This run uses the ASAP7 PDK with modified .lib files. The gates' delay, capacitance and power values were changed, so the results differ from those of the original ASAP7. The other PDK files (.lef, .gds, wire RC) are unchanged.

## src/rtl/pool_ctrl_pkg.sv

```systemverilog
// Shared constants and FSM encoding for the conv/pool controllers.
package pool_ctrl_pkg;

  localparam int unsigned OFMAP_BASE = 131072;
  localparam int unsigned POOL_BASE  = 196608;

  typedef enum logic [3:0] {
    StIdle = 4'b0001,
    StRd   = 4'b0010,
    StWr   = 4'b0100,
    StDone = 4'b1000
  } state_e;

endpackage

```

## src/rtl/max_cmp.sv

```systemverilog
// Signed two-input maximum; ties return the (equal) second operand.
module max_cmp #(
  parameter int unsigned DATA_WIDTH = 32
) (
  input  logic [DATA_WIDTH-1:0] i_a,
  input  logic [DATA_WIDTH-1:0] i_b,
  output logic [DATA_WIDTH-1:0] o_max
);

  assign o_max = ($signed(i_a) > $signed(i_b)) ? i_a : i_b;

endmodule

```

## src/rtl/pool_ctrl.sv

```systemverilog
// 2x2 max-pool controller: reads each ofmap window from DRAM and writes its signed maximum.
module pool_ctrl #(
  parameter int unsigned DATA_WIDTH = 32,
  parameter int unsigned ADDR_WIDTH = 18
) (
  input  logic                  clk,
  input  logic                  srstn,
  input  logic                  enable,
  input  logic [5:0]            ofmap_width,
  input  logic [5:0]            ofmap_height,
  input  logic [5:0]            num_chnls,
  input  logic [DATA_WIDTH-1:0] data_in,
  output logic [ADDR_WIDTH-1:0] addr_in,
  output logic [ADDR_WIDTH-1:0] addr_out,
  output logic                  dram_en_rd,
  output logic                  dram_en_wr,
  output logic [DATA_WIDTH-1:0] data_out,
  output logic                  done
);
  import pool_ctrl_pkg::*;

  state_e                r_state, w_state_nxt;
  logic [1:0]            r_k;
  logic [4:0]            r_px, r_py, r_pw, r_ph;
  logic [5:0]            r_chnl, r_nc;
  logic [DATA_WIDTH-1:0] r_max, w_max;
  logic                  w_geom_bad, w_px_last, w_py_last, w_chnl_last, w_last;
  logic [13:0]           w_rd_ofs, w_wr_ofs;

  assign w_geom_bad  = (ofmap_width < 6'd2) | (ofmap_height < 6'd2) | (num_chnls == 6'd0);
  assign w_px_last   = (r_px == r_pw - 5'd1);
  assign w_py_last   = (r_py == r_ph - 5'd1);
  assign w_chnl_last = (r_chnl == r_nc - 6'd1);
  assign w_last      = w_px_last & w_py_last & w_chnl_last;

  // k[0] selects the column and k[1] the row inside the 2x2 window.
  assign w_rd_ofs = {r_chnl[3:0], r_py[3:0], r_k[1], r_px[3:0], r_k[0]};
  assign w_wr_ofs = {r_chnl[3:0], r_py, r_px};

  max_cmp #(
    .DATA_WIDTH(DATA_WIDTH)
  ) u_max_cmp (
    .i_a  (r_max),
    .i_b  (data_in),
    .o_max(w_max)
  );

  always_ff @(posedge clk or negedge srstn) begin
    if (!srstn) begin
      r_state <= StIdle;
    end else begin
      r_state <= w_state_nxt;
    end
  end

  always_comb begin
    w_state_nxt = r_state;
    addr_in     = '0;
    addr_out    = '0;
    dram_en_rd  = 1'b0;
    dram_en_wr  = 1'b0;
    data_out    = '0;
    done        = 1'b0;
    unique case (r_state)
      StIdle: begin
        if (enable) w_state_nxt = w_geom_bad ? StDone : StRd;
      end
      StRd: begin
        dram_en_rd = 1'b1;
        addr_in    = ADDR_WIDTH'(OFMAP_BASE) + ADDR_WIDTH'(w_rd_ofs);
        if (r_k == 2'd3) w_state_nxt = StWr;
      end
      StWr: begin
        dram_en_wr  = 1'b1;
        addr_out    = ADDR_WIDTH'(POOL_BASE) + ADDR_WIDTH'(w_wr_ofs);
        data_out    = w_max;
        w_state_nxt = w_last ? StDone : StRd;
      end
      StDone: begin
        done        = 1'b1;
        w_state_nxt = StIdle;
      end
      default: w_state_nxt = StIdle;
    endcase
  end

  always_ff @(posedge clk or negedge srstn) begin
    if (!srstn) begin
      r_k    <= 2'd0;
      r_px   <= 5'd0;
      r_py   <= 5'd0;
      r_chnl <= 6'd0;
      r_pw   <= 5'd0;
      r_ph   <= 5'd0;
      r_nc   <= 6'd0;
      r_max  <= '0;
    end else begin
      if (r_state == StIdle && enable) begin
        r_pw   <= ofmap_width[5:1];
        r_ph   <= ofmap_height[5:1];
        r_nc   <= num_chnls;
        r_k    <= 2'd0;
        r_px   <= 5'd0;
        r_py   <= 5'd0;
        r_chnl <= 6'd0;
        r_max  <= '0;
      end
      if (r_state == StRd) begin
        r_k <= r_k + 2'd1;
        // data_in lags the address by one cycle, so k=1 carries the first window word.
        if (r_k == 2'd1) r_max <= data_in;
        else if (r_k[1]) r_max <= w_max;
      end
      if (r_state == StWr) begin
        if (w_px_last) begin
          r_px <= 5'd0;
          if (w_py_last) begin
            r_py   <= 5'd0;
            r_chnl <= r_chnl + 6'd1;
          end else begin
            r_py <= r_py + 5'd1;
          end
        end else begin
          r_px <= r_px + 5'd1;
        end
      end
    end
  end

endmodule
```

## config.mk

```make
export PLATFORM = asap7
export DESIGN_NAME = pool_ctrl
export DESIGN_NICKNAME = d
export VERILOG_FILES = /design/src/rtl/pool_ctrl_pkg.sv /design/src/rtl/max_cmp.sv /design/src/rtl/pool_ctrl.sv
export SDC_FILE = /design/constraint.sdc
export NUM_CORES = 1
export LEC_CHECK = 0
export BUFFER_PORTS_ARGS = -buffer_cell BUFx3_ASAP7_75t_R
export CAP_MARGIN = 20
export CELL_PAD_IN_SITES_DETAIL_PLACEMENT = 1
export CELL_PAD_IN_SITES_GLOBAL_PLACEMENT = 1
export CORE_ASPECT_RATIO = 2
export CORE_MARGIN = 1
export CORE_UTILIZATION = 46
export CORNER = TC
export DETAILED_ROUTE_END_ITERATION = 8
export PLACE_DENSITY = 0.87
export SLEW_MARGIN = 30
export SYNTH_ARGS = -nofsm -noshare
export SYNTH_HDL_FRONTEND = slang
export SYNTH_HIERARCHICAL = 1
export SYNTH_MINIMUM_KEEP_SIZE = 0
export SYNTH_SLANG_ARGS = --single-unit
export TC_NLDM_LIB_FILES = /design/modified/asap7sc7p5t_AO_RVT_TT_nldm_211120.lib /design/modified/asap7sc7p5t_INVBUF_RVT_TT_nldm_220122.lib /design/modified/asap7sc7p5t_OA_RVT_TT_nldm_211120.lib /design/modified/asap7sc7p5t_SIMPLE_RVT_TT_nldm_211120.lib /design/modified/asap7sc7p5t_SEQ_RVT_TT_nldm_220123.lib
```

## constraint.sdc

```tcl
# times in ps, capacitances in fF
create_clock -name clk -period 580 [get_ports clk]
set_input_delay 145 -clock clk [delete_from_list [all_inputs] [get_ports clk]]
set_output_delay 145 -clock clk [all_outputs]
set_load 0.5 [all_outputs]
```

## asap7_excerpts/config.mk

```make
# From asap7/config.mk (excerpt)
# The design's config.mk overrides what is set with ?=.
export DONT_USE_CELLS          = *x1p*_ASAP7* *xp*_ASAP7*
export DONT_USE_CELLS          += SDF* ICG*
export MIN_ROUTING_LAYER       ?= M2
export MIN_CLK_ROUTING_LAYER   ?= M4
export MAX_ROUTING_LAYER       ?= M7
```

## asap7_excerpts/tech.lef

```lef
# From asap7/lef/asap7_tech_1x_201209.lef (excerpt)
LAYER M1
  TYPE ROUTING ;
  DIRECTION VERTICAL ;
  PITCH 0.036 ;
  WIDTH 0.018 ;
END M1
LAYER M2
  TYPE ROUTING ;
  DIRECTION HORIZONTAL ;
  WIDTH 0.018 ;
  PITCH 0.045 0.036 ;
END M2
LAYER M3
  TYPE ROUTING ;
  DIRECTION VERTICAL ;
  PITCH 0.036 ;
  WIDTH 0.018 ;
END M3
LAYER M4
  TYPE ROUTING ;
  DIRECTION HORIZONTAL ;
  PITCH 0.048 ;
  WIDTH 0.024 ;
END M4
LAYER M5
  TYPE ROUTING ;
  DIRECTION VERTICAL ;
  PITCH 0.048 ;
  WIDTH 0.024 ;
END M5
LAYER M6
  TYPE ROUTING ;
  DIRECTION HORIZONTAL ;
  PITCH 0.064 ;
  WIDTH 0.032 ;
END M6
LAYER M7
  TYPE ROUTING ;
  DIRECTION VERTICAL ;
  PITCH 0.064 ;
  WIDTH 0.032 ;
  TYPE ROUTING ;
  DIRECTION VERTICAL ;
END M7
# From asap7/lef/asap7sc7p5t_28_R_1x_220121a.lef (excerpt)
SITE asap7sc7p5t
  CLASS CORE ;
  SIZE 0.054 BY 0.270 ;
END asap7sc7p5t
```

## asap7_excerpts/setRC.tcl

```tcl
# From asap7/setRC.tcl (excerpt)
# Resistance in kohm and capacitance in fF, per um of wire. Final timing uses extracted values instead.
set_layer_rc -layer M2 -resistance 4.62311E-02 -capacitance 1.84542E-01
set_layer_rc -layer M3 -resistance 3.63251E-02 -capacitance 1.53955E-01
set_layer_rc -layer M4 -resistance 2.03083E-02 -capacitance 1.89434E-01
set_layer_rc -layer M5 -resistance 1.93005E-02 -capacitance 1.71593E-01
set_layer_rc -layer M6 -resistance 1.18619E-02 -capacitance 1.76146E-01
set_layer_rc -layer M7 -resistance 1.25311E-02 -capacitance 1.47030E-01
set_wire_rc -signal -resistance 3.23151E-02 -capacitance 1.73323E-01
set_wire_rc -clock -resistance 5.13971E-02 -capacitance 1.44549E-01
```

## asap7_excerpts/modified/cells.lib

```liberty
/* modified .lib: these are not the original PDK's values */
/* An excerpt, not the whole library; the values are the modified ones that the flow read. It holds,
   for a selection of cell families, the type with the most instances after synthesis of the first
   run. It also covers part of the worst setup path after synthesis of the first run. Delay tables
   are given for some arcs of that path, cut to the rows and columns near its slews and loads. Where
   several tables fit an arc's edges, the slowest sets its delay; tables that set no delay on this
   path are left out. Further tables are examples, with their first few index points only. All files
   have the units and conditions of the first. Everything else is left out. */
/* /design/modified/asap7sc7p5t_AO_RVT_TT_nldm_211120.lib (modified) */
library (asap7sc7p5t_AO_RVT_TT_nldm_211120) {
  delay_model : table_lookup;
  capacitive_load_unit (1,ff);
  leakage_power_unit : "1pW";
  time_unit : "1ps";
  voltage_unit : "1V";
  nom_voltage : 0.7;
  lu_table_template (delay_template_7x7_x1) {
    variable_1 : input_net_transition;
    variable_2 : total_output_net_capacitance;
  }
  cell (AO21x1_ASAP7_75t_R) {
    area : 0.08748;
    leakage_power () {
      value : 71.5865;
    }
    pin (Y) {
      direction : output;
      function : "(A1 * A2) + (B)";
    }
    pin (A1) {
      direction : input;
      capacitance : 0.4337;
      rise_capacitance : 0.4337;
      fall_capacitance : 0.427034;
    }
    pin (A2) {
      direction : input;
      capacitance : 0.444616;
      rise_capacitance : 0.444616;
      fall_capacitance : 0.444296;
    }
    pin (B) {
      direction : input;
      capacitance : 0.445175;
      rise_capacitance : 0.440318;
      fall_capacitance : 0.445175;
    }
  }
  cell (AO221x1_ASAP7_75t_R) {
    area : 0.1458;
    pin (Y) {
      direction : output;
      function : "(A1 * A2) + (B1 * B2) + (C)";
      timing () {
        related_pin : "C";
        timing_sense : positive_unate;
        timing_type : combinational;
        when : "(A1 * !A2 * B1 * !B2)";
        cell_fall (delay_template_7x7_x1) {
          index_1 ("5, 10, 20, 40");
          index_2 ("0.72, 1.44, 2.88");
          values ( \
            "24.0553, 26.9933, 31.8628", \
            "25.071, 28.022, 32.9044", \
            "27.0859, 30.0505, 34.9252", \
            "30.9721, 33.9337, 38.8277" \
          );
        }
      }
    }
    pin (A1) {
      direction : input;
      capacitance : 0.36809;
      rise_capacitance : 0.362638;
      fall_capacitance : 0.36809;
    }
    pin (A2) {
      direction : input;
      capacitance : 0.341333;
      rise_capacitance : 0.339606;
      fall_capacitance : 0.341333;
    }
    pin (B1) {
      direction : input;
      capacitance : 0.403912;
      rise_capacitance : 0.403763;
      fall_capacitance : 0.403912;
    }
    pin (B2) {
      direction : input;
      capacitance : 0.378264;
      rise_capacitance : 0.378264;
      fall_capacitance : 0.373936;
    }
    pin (C) {
      direction : input;
      capacitance : 0.375693;
      rise_capacitance : 0.370697;
      fall_capacitance : 0.375693;
    }
  }
}
/* /design/modified/asap7sc7p5t_INVBUF_RVT_TT_nldm_220122.lib (modified) */
library (asap7sc7p5t_INVBUF_RVT_TT_nldm_211120) {
  lu_table_template (delay_template_7x7_x1) {
    variable_1 : input_net_transition;
    variable_2 : total_output_net_capacitance;
  }
  cell (BUFx3_ASAP7_75t_R) {
    area : 0.08748;
    leakage_power () {
      value : 182.126;
    }
    pin (Y) {
      direction : output;
      function : "A";
    }
    pin (A) {
      direction : input;
      capacitance : 0.654774;
      rise_capacitance : 0.654774;
      fall_capacitance : 0.654749;
    }
  }
  cell (BUFx6f_ASAP7_75t_R) {
    area : 0.1458;
    pin (Y) {
      direction : output;
      function : "A";
      timing () {
        related_pin : "A";
        timing_sense : positive_unate;
        timing_type : combinational;
        cell_fall (delay_template_7x7_x1) {
          index_1 ("10, 20, 40");
          index_2 ("2.88, 5.76, 11.52");
          values ( \
            "21.5767, 24.3222, 28.9184", \
            "25.9377, 28.6443, 33.241", \
            "33.2739, 36.1148, 40.8712" \
          );
        }
      }
    }
    pin (A) {
      direction : input;
      capacitance : 1.25098;
      rise_capacitance : 1.24976;
      fall_capacitance : 1.25098;
    }
  }
  cell (INVx1_ASAP7_75t_R) {
    area : 0.04374;
    leakage_power () {
      value : 25.5794;
    }
    pin (Y) {
      direction : output;
      function : "!A";
      timing () {
        related_pin : "A";
        timing_sense : negative_unate;
        timing_type : combinational;
        cell_rise (delay_template_7x7_x1) {
          index_1 ("5, 10, 20");
          index_2 ("0.72, 1.44, 2.88");
          values ( \
            "8.15044, 11.6127, 18.3791", \
            "10.2652, 13.7068, 20.4292", \
            "13.68, 18.0169, 24.9742" \
          );
        }
      }
    }
    pin (A) {
      direction : input;
      capacitance : 0.632327;
      rise_capacitance : 0.632327;
      fall_capacitance : 0.63204;
    }
  }
}
/* /design/modified/asap7sc7p5t_OA_RVT_TT_nldm_211120.lib (modified) */
library (asap7sc7p5t_OA_RVT_TT_nldm_211120) {
  lu_table_template (delay_template_7x7_x1) {
    variable_1 : input_net_transition;
    variable_2 : total_output_net_capacitance;
  }
  cell (OA211x2_ASAP7_75t_R) {
    area : 0.11664;
    leakage_power () {
      value : 112.497;
    }
    pin (Y) {
      direction : output;
      function : "(A1 * B * C) + (A2 * B * C)";
    }
    pin (A1) {
      direction : input;
      capacitance : 0.346545;
      rise_capacitance : 0.343017;
      fall_capacitance : 0.346545;
    }
    pin (A2) {
      direction : input;
      capacitance : 0.367005;
      rise_capacitance : 0.366822;
      fall_capacitance : 0.367005;
    }
    pin (B) {
      direction : input;
      capacitance : 0.279607;
      rise_capacitance : 0.279607;
      fall_capacitance : 0.27516;
    }
    pin (C) {
      direction : input;
      capacitance : 0.287162;
      rise_capacitance : 0.287162;
      fall_capacitance : 0.281058;
    }
  }
  cell (OA31x2_ASAP7_75t_R) {
    area : 0.2187;
    pin (Y) {
      direction : output;
      function : "(A1 * B1) + (A2 * B1) + (A3 * B1)";
      timing () {
        related_pin : "A2";
        timing_sense : positive_unate;
        timing_type : combinational;
        cell_rise (delay_template_7x7_x1) {
          index_1 ("10, 20, 40");
          index_2 ("1.44, 2.88");
          values ( \
            "25.7518, 29.4698", \
            "28.6519, 32.3506", \
            "34.4377, 38.1285" \
          );
        }
      }
    }
    pin (A1) {
      direction : input;
      capacitance : 0.626047;
      rise_capacitance : 0.61455;
      fall_capacitance : 0.626047;
    }
    pin (A2) {
      direction : input;
      capacitance : 0.629285;
      rise_capacitance : 0.61894;
      fall_capacitance : 0.629285;
    }
    pin (A3) {
      direction : input;
      capacitance : 0.755184;
      rise_capacitance : 0.755184;
      fall_capacitance : 0.754141;
    }
    pin (B1) {
      direction : input;
      capacitance : 0.356278;
      rise_capacitance : 0.356278;
      fall_capacitance : 0.350775;
    }
  }
}
/* /design/modified/asap7sc7p5t_SIMPLE_RVT_TT_nldm_211120.lib (modified) */
library (asap7sc7p5t_SIMPLE_RVT_TT_nldm_211120) {
  lu_table_template (delay_template_7x7_x1) {
    variable_1 : input_net_transition;
    variable_2 : total_output_net_capacitance;
  }
  power_lut_template (power_template_7x7_x1) {
    variable_1 : input_transition_time;
    variable_2 : total_output_net_capacitance;
  }
  cell (AND2x2_ASAP7_75t_R) {
    area : 0.08748;
    leakage_power () {
      value : 71.8973;
    }
    pin (Y) {
      direction : output;
      function : "(A * B)";
      timing () {
        related_pin : "A";
        timing_sense : positive_unate;
        timing_type : combinational;
        cell_fall (delay_template_7x7_x1) {
          index_1 ("5, 10, 20");
          index_2 ("1.44, 2.88");
          values ( \
            "17.393, 20.1178", \
            "18.9008, 21.7097", \
            "22.1151, 24.8224" \
          );
        }
      }
      internal_power () {
        related_pin : "B";
        rise_power (power_template_7x7_x1) {
          index_1 ("5, 10, 20");
          index_2 ("1.44, 2.88, 5.76");
          values ( \
            "0.218871, 0.22878, 0.238926", \
            "0.214644, 0.224444, 0.234822", \
            "0.207029, 0.212716, 0.221767" \
          );
        }
      }
    }
    pin (A) {
      direction : input;
      capacitance : 0.468826;
      rise_capacitance : 0.468826;
      fall_capacitance : 0.456;
    }
    pin (B) {
      direction : input;
      capacitance : 0.510532;
      rise_capacitance : 0.510244;
      fall_capacitance : 0.510532;
    }
  }
  cell (MAJx2_ASAP7_75t_R) {
    area : 0.13122;
    leakage_power () {
      value : 90.4549;
    }
    pin (Y) {
      direction : output;
      function : "(A * B) + (A * C) + (B * C)";
      timing () {
        related_pin : "A";
        timing_sense : positive_unate;
        timing_type : combinational;
        cell_rise (delay_template_7x7_x1) {
          index_1 ("5, 10, 20");
          index_2 ("1.44, 2.88, 5.76");
          values ( \
            "25.7317, 30.2977, 38.0504", \
            "27.4833, 32.0402, 39.7925", \
            "31.3242, 35.8633, 43.6147" \
          );
        }
      }
    }
    pin (A) {
      direction : input;
      capacitance : 0.478094;
      rise_capacitance : 0.477803;
      fall_capacitance : 0.478094;
    }
    pin (B) {
      direction : input;
      capacitance : 0.902168;
      rise_capacitance : 0.895016;
      fall_capacitance : 0.902168;
    }
    pin (C) {
      direction : input;
      capacitance : 0.767208;
      rise_capacitance : 0.767208;
      fall_capacitance : 0.766542;
    }
  }
  cell (NAND2x1_ASAP7_75t_R) {
    area : 0.08748;
    leakage_power () {
      value : 61.1278;
    }
    pin (Y) {
      direction : output;
      function : "(!A) + (!B)";
      timing () {
        related_pin : "A";
        timing_sense : negative_unate;
        timing_type : combinational;
        cell_rise (delay_template_7x7_x1) {
          index_1 ("10, 20");
          index_2 ("0.72, 1.44");
          values ( \
            "9.1903, 11.517", \
            "11.9705, 14.2534" \
          );
        }
      }
    }
    pin (A) {
      direction : input;
      capacitance : 0.712932;
      rise_capacitance : 0.712932;
      fall_capacitance : 0.686859;
    }
    pin (B) {
      direction : input;
      capacitance : 0.713038;
      rise_capacitance : 0.711967;
      fall_capacitance : 0.713038;
    }
  }
  cell (NOR2x1_ASAP7_75t_R) {
    area : 0.08748;
    leakage_power () {
      value : 56.6233;
    }
    pin (Y) {
      direction : output;
      function : "(!A * !B)";
      timing () {
        related_pin : "B";
        timing_sense : negative_unate;
        timing_type : combinational;
        cell_fall (delay_template_7x7_x1) {
          index_1 ("5, 10, 20");
          index_2 ("0.72, 1.44");
          values ( \
            "6.61934, 8.84117", \
            "8.06419, 10.2721", \
            "10.3971, 13.2023" \
          );
        }
      }
      internal_power () {
        related_pin : "B";
        rise_power (power_template_7x7_x1) {
          index_1 ("5, 10, 20");
          index_2 ("0.72, 1.44");
          values ( \
            "0.392299, 0.399988", \
            "0.379862, 0.391692", \
            "0.371322, 0.377626" \
          );
        }
      }
    }
    pin (A) {
      direction : input;
      capacitance : 1.05143;
      rise_capacitance : 1.01193;
      fall_capacitance : 1.05143;
    }
    pin (B) {
      direction : input;
      capacitance : 1.06804;
      rise_capacitance : 1.06804;
      fall_capacitance : 1.06545;
    }
  }
  cell (OR3x1_ASAP7_75t_R) {
    area : 0.08748;
    leakage_power () {
      value : 76.0656;
    }
    pin (Y) {
      direction : output;
      function : "(A) + (B) + (C)";
      timing () {
        related_pin : "A";
        timing_sense : positive_unate;
        timing_type : combinational;
        cell_rise (delay_template_7x7_x1) {
          index_1 ("5, 10, 20");
          index_2 ("0.72, 1.44");
          values ( \
            "8.91415, 10.9645", \
            "10.0369, 12.0834", \
            "11.9631, 14.0146" \
          );
        }
      }
    }
    pin (A) {
      direction : input;
      capacitance : 0.490952;
      rise_capacitance : 0.490952;
      fall_capacitance : 0.489212;
    }
    pin (B) {
      direction : input;
      capacitance : 0.459041;
      rise_capacitance : 0.449647;
      fall_capacitance : 0.459041;
    }
    pin (C) {
      direction : input;
      capacitance : 0.459279;
      rise_capacitance : 0.449008;
      fall_capacitance : 0.459279;
    }
  }
  cell (TIEHIx1_ASAP7_75t_R) {
    area : 0.04374;
    leakage_power () {
      value : 0.613783;
    }
    pin (H) {
      direction : output;
      function : "1";
    }
  }
  cell (XNOR2x1_ASAP7_75t_R) {
    area : 0.17496;
    pin (Y) {
      direction : output;
      function : "(A * B) + (!A * !B)";
      timing () {
        related_pin : "B";
        timing_sense : positive_unate;
        timing_type : combinational;
        when : "A";
        cell_fall (delay_template_7x7_x1) {
          index_1 ("5, 10");
          index_2 ("0.72, 1.44");
          values ( \
            "13.8806, 15.8403", \
            "15.3409, 17.2774" \
          );
        }
      }
    }
    pin (A) {
      direction : input;
      capacitance : 1.45878;
      rise_capacitance : 1.42691;
      fall_capacitance : 1.45878;
    }
    pin (B) {
      direction : input;
      capacitance : 1.4557;
      rise_capacitance : 1.44522;
      fall_capacitance : 1.4557;
    }
  }
  cell (XNOR2x2_ASAP7_75t_R) {
    area : 0.16038;
    leakage_power () {
      value : 208.153;
    }
    pin (Y) {
      direction : output;
      function : "(A * B) + (!A * !B)";
    }
    pin (A) {
      direction : input;
      capacitance : 0.933749;
      rise_capacitance : 0.929657;
      fall_capacitance : 0.933749;
    }
    pin (B) {
      direction : input;
      capacitance : 0.902734;
      rise_capacitance : 0.902734;
      fall_capacitance : 0.802339;
    }
  }
}
/* /design/modified/asap7sc7p5t_SEQ_RVT_TT_nldm_220123.lib (modified) */
library (asap7sc7p5t_SEQ_RVT_TT_nldm_220123) {
  lu_table_template (delay_template_7x7) {
    variable_1 : input_net_transition;
    variable_2 : total_output_net_capacitance;
  }
  power_lut_template (passive_power_template_7x1) {
    variable_1 : input_transition_time;
  }
  cell (DFFASRHQNx1_ASAP7_75t_R) {
    area : 0.37908;
    leakage_power () {
      value : 132.735;
    }
    pin (QN) {
      direction : output;
      function : "IQN";
      timing () {
        related_pin : "CLK";
        timing_sense : non_unate;
        timing_type : rising_edge;
        cell_rise (delay_template_7x7) {
          index_1 ("5, 10");
          index_2 ("0.72, 1.44");
          values ( \
            "47.696, 52.5195", \
            "49.3, 54.1219" \
          );
        }
      }
    }
    pin (CLK) {
      direction : input;
      capacitance : 0.328658;
      rise_capacitance : 0.328658;
      fall_capacitance : 0.327378;
      internal_power () {
        when : "(!D * !RESETN * !SETN * !QN)";
        rise_power (passive_power_template_7x1) {
          index_1 ("5, 10, 20");
          values ( \
            "0.347118, 0.34334, 0.336996" \
          );
        }
      }
    }
    pin (D) {
      direction : input;
      capacitance : 0.398792;
      rise_capacitance : 0.398792;
      fall_capacitance : 0.396716;
    }
    pin (RESETN) {
      direction : input;
      capacitance : 0.525251;
      rise_capacitance : 0.525251;
      fall_capacitance : 0.5235;
    }
    pin (SETN) {
      direction : input;
      capacitance : 0.766409;
      rise_capacitance : 0.76484;
      fall_capacitance : 0.766409;
    }
    ff (IQN,IQNN) {
      clear : "!SETN";
      clocked_on : "CLK";
      next_state : "!D";
      preset : "!RESETN";
    }
  }
}
```

# results with the modified .lib
# == Word-level counts from Yosys, hierarchy flattened ==
# Index checks and enable logic that the tools add are counted.
# totals
out_inout_bits,71
regBits,70
inputBits,53
word_cells,70
# classes
eq_ne,11
order_cmp,3
add_sub_neg,9
n_reduce_logical,5
n_bitwise,4
mux,29
# op_table
cell,n
32-bit 2-to-1 mux,6
18-bit 2-to-1 mux,2
5-bit 2-to-1 mux,7
32-bit greater-than comparator,1
6-bit 2-to-1 mux,4
17-bit by 15-bit adder with 18-bit output (first input constant),1
18-bit by 14-bit adder with 18-bit output (first input constant),1
4-bit 2-to-1 mux,4
6-bit by 2-bit < comparator with 1-bit output (second input constant),2
4-bit one-hot mux with 3 select lines,1
5-bit by 1-bit adder with 5-bit output (second input constant),2
5-bit == test,2
5-bit by 1-bit subtractor with 5-bit output (second input constant),2
6-bit by 1-bit adder with 6-bit output (second input constant),1
6-bit == test,1
6-bit logical NOT,1
6-bit by 1-bit subtractor with 6-bit output (second input constant),1
4-bit by 1-bit == test with 1-bit output (second input constant),1
4-bit by 2-bit == test with 1-bit output (second input constant),1
4-bit by 3-bit == test with 1-bit output (second input constant),1
4-bit == test (second input constant),1
2-bit 2-to-1 mux,2
2-bit != test (second input constant),2
2-bit nonzero test,2
8 further kinds,12

# == Depth between registers and ports, before layout ==
# Gate-level depths: netlist of the first run.
# depth
word_depth,6
depth_mapped,13
ltp_nobuf,9

# == Cells and area by module ==
# Netlist of the first run, hierarchy kept.
# by_module_without_submodules
module,area_per_inst_um2,cells_each,instances,seq_area_each_um2
pool_ctrl,64.939,469,1,26.536
max_cmp,33.315,302,1,0.000

# == Worst setup path after synthesis of the first run ==
# Ideal clock, no wire load.
# synth_path
kind,input-to-output
startpoint,in data_in[13]
endpoint,out data_out[19]
setup_slack_ps,41.0
path_stages,11
path_buffers,3
t_required_ps,435.0
t_arrival_ps,394.0
path_cell_list,XNOR2x1 OA211x2 OA211x2 NAND2x1 OA31x2 BUFx12f BUFx12f NOR2x1 AO221x1 BUFx6f AND2x2
# synth_between
elab_chain_len,3
# synth_rtl
element,line_no,rtl
from (decl),pool_ctrl.sv:12,"input logic [DATA_WIDTH-1:0] data_in,"
32-bit greater-than comparator,max_cmp.sv:10,assign o_max = ($signed(i_a) > $signed(i_b)) ? i_a : i_b;
32-bit 2-to-1 mux,max_cmp.sv:10,
named net w_max[19],pool_ctrl.sv:26,"logic [DATA_WIDTH-1:0] r_max, w_max;"
32-bit 2-to-1 mux,pool_ctrl.sv:64,unique case (r_state)
to (decl),pool_ctrl.sv:17,"output logic [DATA_WIDTH-1:0] data_out,"
# The timed path passes the listed nets, and every way through them passes these cells.

# == Worst setup path in the final report of the first run ==
# layout_path
startpoint,in data_in[14]
endpoint,out data_out[14]
# layout_between
elab_chain_len,3
# layout_rtl
element,line_no
32-bit greater-than comparator,max_cmp.sv:10
32-bit 2-to-1 mux *,max_cmp.sv:10
named net w_max[14],pool_ctrl.sv:26
32-bit 2-to-1 mux *,pool_ctrl.sv:64
# Mark *: on every way through the listed nets, which the timed path passes. The rest lies on a longest branch.

# == Use of the excerpt's cells after synthesis of the first run ==
# synth_cells_by_type
cell_type,n,total_area_um2
AND2x2,96,8.398
INVx1,93,4.068
DFFASRHQNx1,70,26.536
NOR2x1,51,4.461
BUFx3,45,3.937
AO21x1,39,3.412
AO221x1,32,4.666
BUFx6f,32,4.666
XNOR2x2,22,3.528
OA211x2,20,2.333
NAND2x1,17,1.487
OR3x1,14,1.225
XNOR2x1,6,1.050
MAJx2,4,0.525
OA31x2,1,0.219
TIEHIx1,1,0.044
types not in the excerpt (28),228,27.702
total,771,98.255

# == Slew, load and delay along the worst setup path after synthesis of the first run ==
# Ideal clock, no wire load.
# synth_launch
kind,input-to-output
input_arrival_ps,145.0
# synth_arcs
cell_type,arc,edges,input_slew_ps,fanout,load_cap_fF,cell_delay_ps
XNOR2x1,B->Y,fall->fall,0.0,1,0.28,11.2
OA211x2,C->Y,fall->fall,8.3,2,0.70,33.9
OA211x2,B->Y,fall->fall,12.3,3,1.65,35.9
NAND2x1,A->Y,fall->rise,15.3,1,0.62,10.3
OA31x2,A2->Y,rise->rise,10.5,1,2.44,28.5
BUFx12f,A->Y,rise->rise,16.8,8,15.64,28.5
BUFx12f,A->Y,rise->rise,21.2,10,10.68,27.7
NOR2x1,B->Y,rise->fall,16.5,1,0.38,8.3
AO221x1,C->Y,fall->fall,11.8,1,1.25,27.6
BUFx6f,A->Y,fall->fall,13.0,2,0.88,21.0
AND2x2,A->Y,fall->fall,7.0,1,0.50,16.2
# synth_path_end
t_arrival_ps,394.0
t_required_ps,435.0
setup_slack_ps,41.0

# results with the modified .lib
==> results.json, run 1 <==
{
  "status": "completed",
  "die_h_microns": 22.7,
  "m2_length_microns": 834,
  "cp-endpoint": "data_out[14]",
  "slew_headroom_pct": 34.1,
  "nets": 924,
  "tightest_slew_ps": 211,
  "ys_warn_count": 33,
  "dr.pass1.iters": 4,
  "grt.total_usage_pct": 9.87,
  "ios": 124,
  "synth_seq_cells": 70,
  "tritoncts": "done",
  "yosysSeqAreaShare_pct": 27.0,
  "min_path_type": "reg2reg",
  "grt-ovfl-total": 0,
  "drt-total-wl_microns": 2340,
  "diodes": 0,
  "clockRootBuffer": "BUFx4",
  "max_cap_viol_count": 0,
  "drive_gt1_share_pct": 42.9,
  "r2r_slack_ps": 228,
  "p_leak_nw": 62.3,
  "drtIter0Drc": 175,
  "place.gp.congestion": 0.538,
  "cp_num_buf_inv": 3,
  "io_buffers": 116,
  "vias": 7435,
  "crit_slowest_cell": "OA31x2",
  "ys_types": 44,
  "mostFrequentLayoutCells": "117 x BUFx3, 95 x AND2x2, 82 x INVx1",
  "synth-async-reset-ratio_pct": 100,
  "path_max_fanout": 8,
  "syn-instance-count": 771,
  "grt_pass1_vias": 7106,
  "synthFlopType": "DFFASRHQNx1",
  "synth.cell_area_sq_um": 98.3,
  "crit_path_start": "data_in[14]",
  "cts_buffer_depth": 2,
  "end_kind": "output pin",
  "holdWs_ps": 60.2,
  "fin_crit_ps": 577,
  "remaining_drc_errors": 0,
  "syn_to_final_growth_pct": 10.1,
  "r2r-end": "r_max[19]",
  "avgSynthCellArea_sq_um": 0.127,
  "critical_path_depth": 11,
  "skew_ps": 5.00,
  "required_ps": 435,
  "path_cells": "BUFx4f -> XNOR2x1 -> OA211x2 -> OA211x2 -> NAND2x1 -> OA31x2 -> BUFx6f -> AND2x2 -> AO221x1 -> AND2x2 -> BUFx3",
  "via_per_inst": 7.23,
  "finalSetupViolations": 0,
  "reg2reg_from": "r_state[0]",
  "slowest_delay_ps": 45,
  "die_area_sq_um": 280,
  "cts.reportedPaths.clkPinSlew_ps": 26,
  "cp-start-kind": "primary input",
  "slew_viol_final": 0,
  "cts_max_level": 3,
  "r2r_cells": 5,
  "cpLargestDelayFamily": "compound AO/OA/AOI/OAI gates",
  "p_per_area_nw_per_um2": 10400,
  "grt_max_degree": 71,
  "dieWidth_microns": 12.3,
  "wl_m3_microns": 1240,
  "critPathArrivalTime_ps": 432,
  "core_sq_um": 211,
  "cts_inserted_buffers": 9,
  "fin_util_pct": 51.4,
  "peakVddDrop_v": 0.00322,
  "fin_crit_sh_pct": 99.5,
  "ant_nets": 0,
  "initial_core_util_pct": 46.7,
  "wire_per_inst_microns": 2.27,
  "wl_m4_microns": 183,
  "hold_buffers": 0,
  "finalHoldViolCount": 0,
  "grt_setup_unrepaired": "yes",
  "dp_hpwl_microns": 1610,
  "fmax_mhz": 1730,
  "grt_pass1_wl_microns": 3530,
  "insertion_delay_ps": 80,
  "num_rows": 76,
  "clock-sinks": 70,
  "final_common_cell": "BUFx3",
  "worstSetupPathType": "in2out"
}
-- worst min-delay path by stage --
stage / depth (start not counted) / slack (ps) / endpoint / startpoint
detailed placement: 1 / 61 / r_chnl[5] / r_chnl[5]
global placement: 1 / 61 / r_chnl[5] / r_chnl[5]
floorplan: 1 / 57 / r_chnl[5] / r_chnl[5]
finish: 1 / 60 / r_chnl[5] / r_chnl[5]
CTS: 1 / 60 / r_chnl[5] / r_chnl[5]
global route: 1 / 63 / r_chnl[5] / r_chnl[5]
-- metal layers --
layer,vias to the layer above,track usage [%],part of all wire (%)
M5,0,3.13,3.5
M2,4113,20.9,36
M4,94,1.88,7.8
M3,502,21.8,53
M7,-,0,0
M6,0,0,0
M1,2726,-,-
-- sequential cells by signal, indices dropped and copies added (netlist names) --
name     flops
r_max       32
r_chnl       6
r_nc         6
r_ph         5
r_pw         5
r_px         5
r_py         5
r_state      4
r_k          2
-- layout make-up --
class | count | area, sq um
Fill cell | 1486 | 102
Multi-Input combinational cell | 484 | 54.5
Sequential cell | 70 | 26.5
Timing Repair Buffer | 135 | 13.2
Inverter | 96 | 4.43
Tap cell | 152 | 4.43
Tie cell | 75 | 3.28
Clock buffer | 14 | 1.63
Clock inverter | 2 | 0.146
-- logic make-up (layout without fill, tap and decap cells) --
| kind of cell | count (synthesis) | after routing | share of synthesized area (%) |
|---|---|---|---|
| buffers and inverters | 216 | 247 | 17.7 |
| AOI/OAI and AO/OA | 169 | 170 | 22.8 |
| adders and majority gates | 4 | 4 | 0.534 |
| DFF | 70 | 70 | 27.0 |
| other | 2 | 75 | 0.0890 |
| xor gates and xnor gates | 41 | 41 | 6.78 |
| and+or+nand+nor | 269 | 269 | 25.1 |
-- metrics by stage --
step	worst slack (ps)	instance area, sq um	setup TNS, ps	std cells	power, mW
after floorplan	41.0	101	0	844	1.17
after global placement	5.18	104	0	1001	0.930
after detailed placement	3.11	104	0	1001	0.944
after CTS	-0.225	106	-0.225	1017	1.09
after global routing	-9.32	108	-157	1028	1.16
final	2.91	108	0	1028	1.12
-- synthesized netlist by cell type (17+ instances only) --
cell type	instances	area share (%)
INVx1	93	4.1
BUFx3	45	4.0
NAND2x1	17	1.5
BUFx6f	32	4.7
AO21x1	39	3.5
AND3x1	52	4.6
XNOR2x2	22	3.6
DFFASRHQNx1	70	27
NOR2x1	51	4.5
AO222x2	32	5.7
AND2x2	96	8.5
OA211x2	20	2.4
BUFx2	35	2.6
AO221x1	32	4.7
-- power breakdown --
part,switching [mW],total (mW),internal (mW)
Combinational,0.265,0.683,0.418
Clock,0.0460,0.148,0.102
Sequential,0.0392,0.293,0.253
Total,0.350,1.12,0.774
-- what timing repair did --
action,4_1_cts,5_1_grt
gates cloned,0,7
endpoints found under the setup margin,2,31
resized for setup,1,32
setup buffers,0,2
pin swaps,0,2
Power figures use the tool's default switching activity.
==> run 2, diff against run 1 <==
--- a/config.mk
+++ b/config.mk
@@ -14,7 +14,7 @@
 export CORE_UTILIZATION = 46
 export CORNER = TC
 export DETAILED_ROUTE_END_ITERATION = 8
-export PLACE_DENSITY = 0.87
+export PLACE_DENSITY_LB_ADDON = 0.1
 export SLEW_MARGIN = 30
 export SYNTH_ARGS = -nofsm -noshare
 export SYNTH_HDL_FRONTEND = slang
==> constraint.sdc (replaced) <==
# times in ps, capacitances in fF
create_clock -name clk -period 580 [get_ports clk]
set_input_delay 29 -clock clk [delete_from_list [all_inputs] [get_ports clk]]
set_output_delay 29 -clock clk [all_outputs]
set_load 0.5 [all_outputs]
# results with the modified .lib
==> run 2 against run 1 <==
Effect of this change:
- worst setup slack better by 48 ps
- utilization is 2.6 points higher
- maximum frequency grew 9.1%
- clock skew increased by 0.69 ps
- sequential share of layout area shrank 1.2 points
- power fell by 3.9%
- highest routed layer unchanged
==> results.json, run 2 (synthesis gave the netlist of run 1 again) <==
{
  "slew_viol_final": 0,
  "drt-total-wl_microns": 2390,
  "drive_gt1_share_pct": 47.8,
  "p_leak_nw": 63.6,
  "grt_pass1_vias": 7433,
  "wl_m4_microns": 172,
  "syn_to_final_growth_pct": 15.6,
  "wl_m3_microns": 1260,
  "ant_nets": 0,
  "slew_headroom_pct": 34.1,
  "path_max_fanout": 26,
  "num_rows": 76,
  "cts_buffer_depth": 2,
  "cts-resized-gates": 0,
  "place.gp.congestion": 0.524,
  "wire_per_inst_microns": 2.11,
  "nets": 1027,
  "io_buffers": 116,
  "post_cts.repair.setup_buffers": 0,
  "fmax_mhz": 1890,
  "status": "completed",
  "grt_pass1_wl_microns": 3740,
  "fin_crit_ps": 529,
  "tritoncts": "done",
  "tightest_slew_ps": 211,
  "final_common_cell": "BUFx2",
  "largest_register_ffs": 32,
  "clock-sinks": 70,
  "grt-ovfl-total": 0,
  "via_per_inst": 6.77,
  "grt.total_usage_pct": 10.4,
  "grt_max_degree": 57,
  "hold_buffers": 114,
  "vias": 7654,
  "worstSetupPathType": "reg2out",
  "dr.pass1.iters": 4,
  "p_per_area_nw_per_um2": 9510,
  "skew_ps": 5.69,
  "diodes": 0,
  "m2_length_microns": 898,
  "grt_setup_unrepaired": "no",
  "clockRootBuffer": "BUFx4",
  "dp_hpwl_microns": 1550,
  "dieWidth_microns": 12.3,
  "ios": 124,
  "die_h_microns": 22.7,
  "regMostFlops": "r_max",
  "timing.setup.tns_ps": 0,
  "finalHoldViolCount": 0,
  "cts.reportedPaths.clkPinSlew_ps": 26,
  "core_sq_um": 211,
  "finalSetupViolations": 0,
  "drtIter0Drc": 204,
  "initial_core_util_pct": 46.7,
  "fin_crit_sh_pct": 91.2,
  "required_ps": 551,
  "critPathArrivalTime_ps": 500,
  "cts_max_level": 3,
  "cp-start-kind": "flop",
  "max_cap_viol_count": 0,
  "largestRegisters": "r_max (32), r_chnl (6), r_nc (6)",
  "mostFrequentLayoutCells": "120 x BUFx2, 119 x BUFx3, 96 x AND2x2",
  "die_area_sq_um": 280,
  "peakVddDrop_v": 0.00347,
  "insertion_delay_ps": 84,
  "cts_inserted_buffers": 9,
  "min_path_type": "in2reg",
  "end_kind": "output pin",
  "remaining_drc_errors": 0,
  "p_total_mw": 1.08
}
==> run 2: changes by cell type in the layout (fill, tap and decap cells not counted), moves of 2 or more <==
cell | previous run | this run
BUFx12f | 4 | 0
BUFx2 | 1 | 120
BUFx3 | 117 | 119
BUFx4f | 5 | 0
BUFx6f | 10 | 1
INVx1 | 82 | 93
INVx2 | 12 | 1
INVx4 | 0 | 2
==> run 2: area by class of cell <==
cell class              instances  area [sq um]
fillers                      1609          96.9
multi-input cells             483          54.3
flip-flops and latches         70          26.5
repair buffers                239          19.2
well taps                     152          4.43
inverters                      96          4.27
tie cells                      75          3.28
clock buffers                  11          1.20
clock inverters                 5         0.394
==> run 2: routing by layer <==
layer | vias up | track usage (%) | part of all wire [%]
M1 | 2928 | - | -
M2 | 4258 | 22.8 | 38
M3 | 400 | 22.4 | 53
M4 | 68 | 2.73 | 7.2
M5 | 0 | 2.68 | 2.7
M6 | 0 | 0 | 0
M7 | - | 0 | 0
==> run 2: worst paths after layout <==
check                           slack, ps     endpoint      startpoint  cells past startpoint
min in group asynchronous              34   r_state[0]           srstn                      5
worst min register to register         60    r_chnl[5]       r_chnl[5]                      1
max in group asynchronous             475      r_ph[3]           srstn                      5
worst min-delay path                    9      r_pw[3]  ofmap_width[4]                      4
worst max register to register        161     r_max[6]       r_max[29]                     10
worst max-delay path                   51  data_out[2]       r_max[29]                     11
==> run 2: per-stage QoR <==
stage          util, %  hold slack, ps  cell area (sq um)  cells  worst slack [ps]
6_report          54.0            9.09                114   1131              51.1
3_5_place_dp      49.1            52.9                103    996               143
4_1_cts           53.8           0.672                113   1126              49.3
5_1_grt           54.0           0.804                114   1131              28.2
3_3_place_gp      49.1            52.7                103    996               147
2_1_floorplan        -            4.20                101    844               210
==> run 2: power breakdown <==
group          switching [mW]  internal [mW]
clock network          0.0500         0.0783
registers              0.0366          0.253
logic                   0.260          0.403
total                   0.346          0.734
==> run 2: worst max-delay path: stages, from the launching register on <==
cell	delay, ps
DFFASRHQNx1	55
INVx1	28
XNOR2x2	33
OA211x2	36
NAND2x1	14
OR4x1	16
OA31x2	72
BUFx3	64
AND2x2	26
AO221x1	24
AND2x2	19
BUFx3	20
==> run 3, diff against run 2 <==
--- a/config.mk
+++ b/config.mk
@@ -10,9 +10,10 @@
 export CELL_PAD_IN_SITES_DETAIL_PLACEMENT = 1
 export CELL_PAD_IN_SITES_GLOBAL_PLACEMENT = 1
 export CORE_ASPECT_RATIO = 2
-export CORE_MARGIN = 1
+export CORE_MARGIN = 2
 export CORE_UTILIZATION = 46
 export CORNER = TC
+export CTS_CLUSTER_DIAMETER = 30
 export DETAILED_ROUTE_END_ITERATION = 8
 export PLACE_DENSITY_LB_ADDON = 0.1
 export SLEW_MARGIN = 30
# results with the modified .lib
==> run 3 against run 2 <==
Effect of this change:
- via count increased by 3.2%
- clock power is 25% higher
- sequential share of layout area about the same
- register-to-register slack got worse by 14 ps
- power grew 2.9%
- sequential power hardly changed
- highest routed layer is now M7
- worst setup slack worse by 15 ps
- largest power group unchanged
==> results.json, run 3 (synthesis gave the netlist of run 1 again) <==
{
  "fmax_mhz": 1840,
  "clock-sinks": 70,
  "num_rows": 75,
  "dpl.cell_count": 993,
  "r2r_slack_ps": 147,
  "core_sq_um": 208,
  "grt_pass1_wl_microns": 4160,
  "regMostFlops": "r_max",
  "insertion_delay_ps": 81,
  "cts_buffer_depth": 2,
  "m2_length_microns": 878,
  "tritoncts": "done",
  "cts-resized-gates": 0,
  "max_cap_viol_count": 0,
  "end_kind": "output pin",
  "cp-start-kind": "flop",
  "slew_headroom_pct": 41.6,
  "drtIter0Drc": 177,
  "path_max_fanout": 33,
  "largest_register_ffs": 32,
  "skew_ps": 5.78,
  "drive_gt1_share_pct": 47.2,
  "die_area_sq_um": 354,
  "top_layer": "M7",
  "largestRegisters": "r_max (32), r_chnl (6), r_nc (6)",
  "io_buffers": 116,
  "grt_pass1_vias": 7814,
  "remaining_drc_errors": 0,
  "fin_crit_ps": 543,
  "slew_viol_final": 0,
  "worstSetupPathType": "reg2out",
  "wl_m4_microns": 234,
  "slowest_delay_ps": 85,
  "p_total_mw": 1.11,
  "reg2reg_from": "r_max[29]",
  "hold_buffers": 104,
  "peakVddDrop_v": 0.00319,
  "timing.setup.tns_ps": 0,
  "dr.pass1.iters": 5,
  "finalHoldViolCount": 0,
  "cts_inserted_buffers": 9,
  "wire_per_inst_microns": 2.46,
  "crit_slowest_cell": "OA31x2",
  "vias": 7897,
  "p_leak_nw": 64.9,
  "fin_crit_sh_pct": 93.7,
  "stdcell_count": 1118,
  "grt_setup_unrepaired": "no",
  "finalSetupViolations": 0,
  "drt-total-wl_microns": 2750,
  "post_cts.repair.setup_buffers": 0,
  "min_path_type": "in2async",
  "r2r-end": "r_max[14]",
  "path_cells": "INVx1 -> XNOR2x2 -> OA211x2 -> NAND2x1 -> OR4x1 -> OA31x2 -> BUFx3 -> AND2x2 -> AO221x1 -> AND2x2 -> BUFx3",
  "diodes": 0,
  "cts_max_level": 3,
  "dp_hpwl_microns": 1890,
  "die_h_microns": 24.7,
  "ant_nets": 0,
  "tightest_slew_ps": 187,
  "ios": 124,
  "p_per_area_nw_per_um2": 9780,
  "wl_m3_microns": 1540,
  "mostFrequentLayoutCells": "118 x BUFx3, 107 x BUFx2, 96 x AND2x2",
  "syn_to_final_growth_pct": 15.7,
  "clockRootBuffer": "BUFx4",
  "grt.total_usage_pct": 9.10,
  "r2r_cells": 10,
  "final_common_cell": "BUFx3",
  "via_per_inst": 7.06,
  "place.gp.congestion": 0.543,
  "fin_util_pct": 54.7,
  "required_ps": 551,
  "dieWidth_microns": 14.3,
  "grt-ovfl-total": 0,
  "cts.reportedPaths.clkPinSlew_ps": 25,
  "critPathArrivalTime_ps": 514,
  "initial_core_util_pct": 47.3,
  "grt_max_degree": 71,
  "status": "completed",
  "nets": 1017
}
run 3: changes by cell type in the layout (fill, tap and decap cells not counted):
cell     previous run  this run
BUFx10              1         3
BUFx16f             0         2
BUFx2             120       107
BUFx3             119       118
BUFx4f              0         1
BUFx5               0         1
BUFx6f              1         3
INVx3               5         2
INVx4               2         0
run 3: how the worst max path moves through the flow:
stage | start | to | slack, ps | cells past startpoint
after detailed placement | r_max[17] | data_out[29] | 128 | 11
after CTS | r_max[17] | data_out[29] | 36 | 11
final | r_max[29] | data_out[14] | 37 | 11
after floorplan | r_max[29] | r_max[19] | 210 | 13
after global routing | r_max[18] | data_out[14] | 17 | 11
after global placement | r_max[29] | data_out[14] | 135 | 11
run 3: area by class of cell:
class                   count  area [sq um]
clock buffers              15          1.84
fillers                  1595          94.1
inverters                  96          4.27
multi-input cells         483          54.3
flip-flops and latches     70          26.5
well taps                 150          4.37
tie cells                  75          3.28
repair buffers            229          19.1
run 3: report_power, final:
group	internal (mW)	leakage (nW)	switching (mW)
Sequential	0.254	4.92	0.0370
Combinational	0.395	57.9	0.267
Clock	0.114	2.09	0.0454
run 3: through the flow:
| stage | hold WS (ps) | cell area, sq um | worst slack [ps] |
|---|---|---|---|
| detailed placement | 53.2 | 103 | 128 |
| global placement | 53.0 | 103 | 135 |
| floorplan | 4.20 | 101 | 210 |
| CTS | 4.03 | 113 | 36.2 |
| global route | 2.46 | 114 | 17.0 |
| finish | 5.32 | 114 | 36.6 |
run 3: per-layer routing:
layer	global-route usage [%]	vias to the layer above
M6	0	3
M2	16.0	4457
M3	21.7	446
M5	2.94	3
M4	2.93	81
M7	0	-
M1	-	2907
run 3: worst max-delay path: cells and delay by family (launching register included):
family,cells,cell delay (ps)
xor gates and xnor gates,1,33
buffers and inverters,3,114
DFF,1,55
AOI/OAI and AO/OA,3,146
and+or+nand+nor,4,72
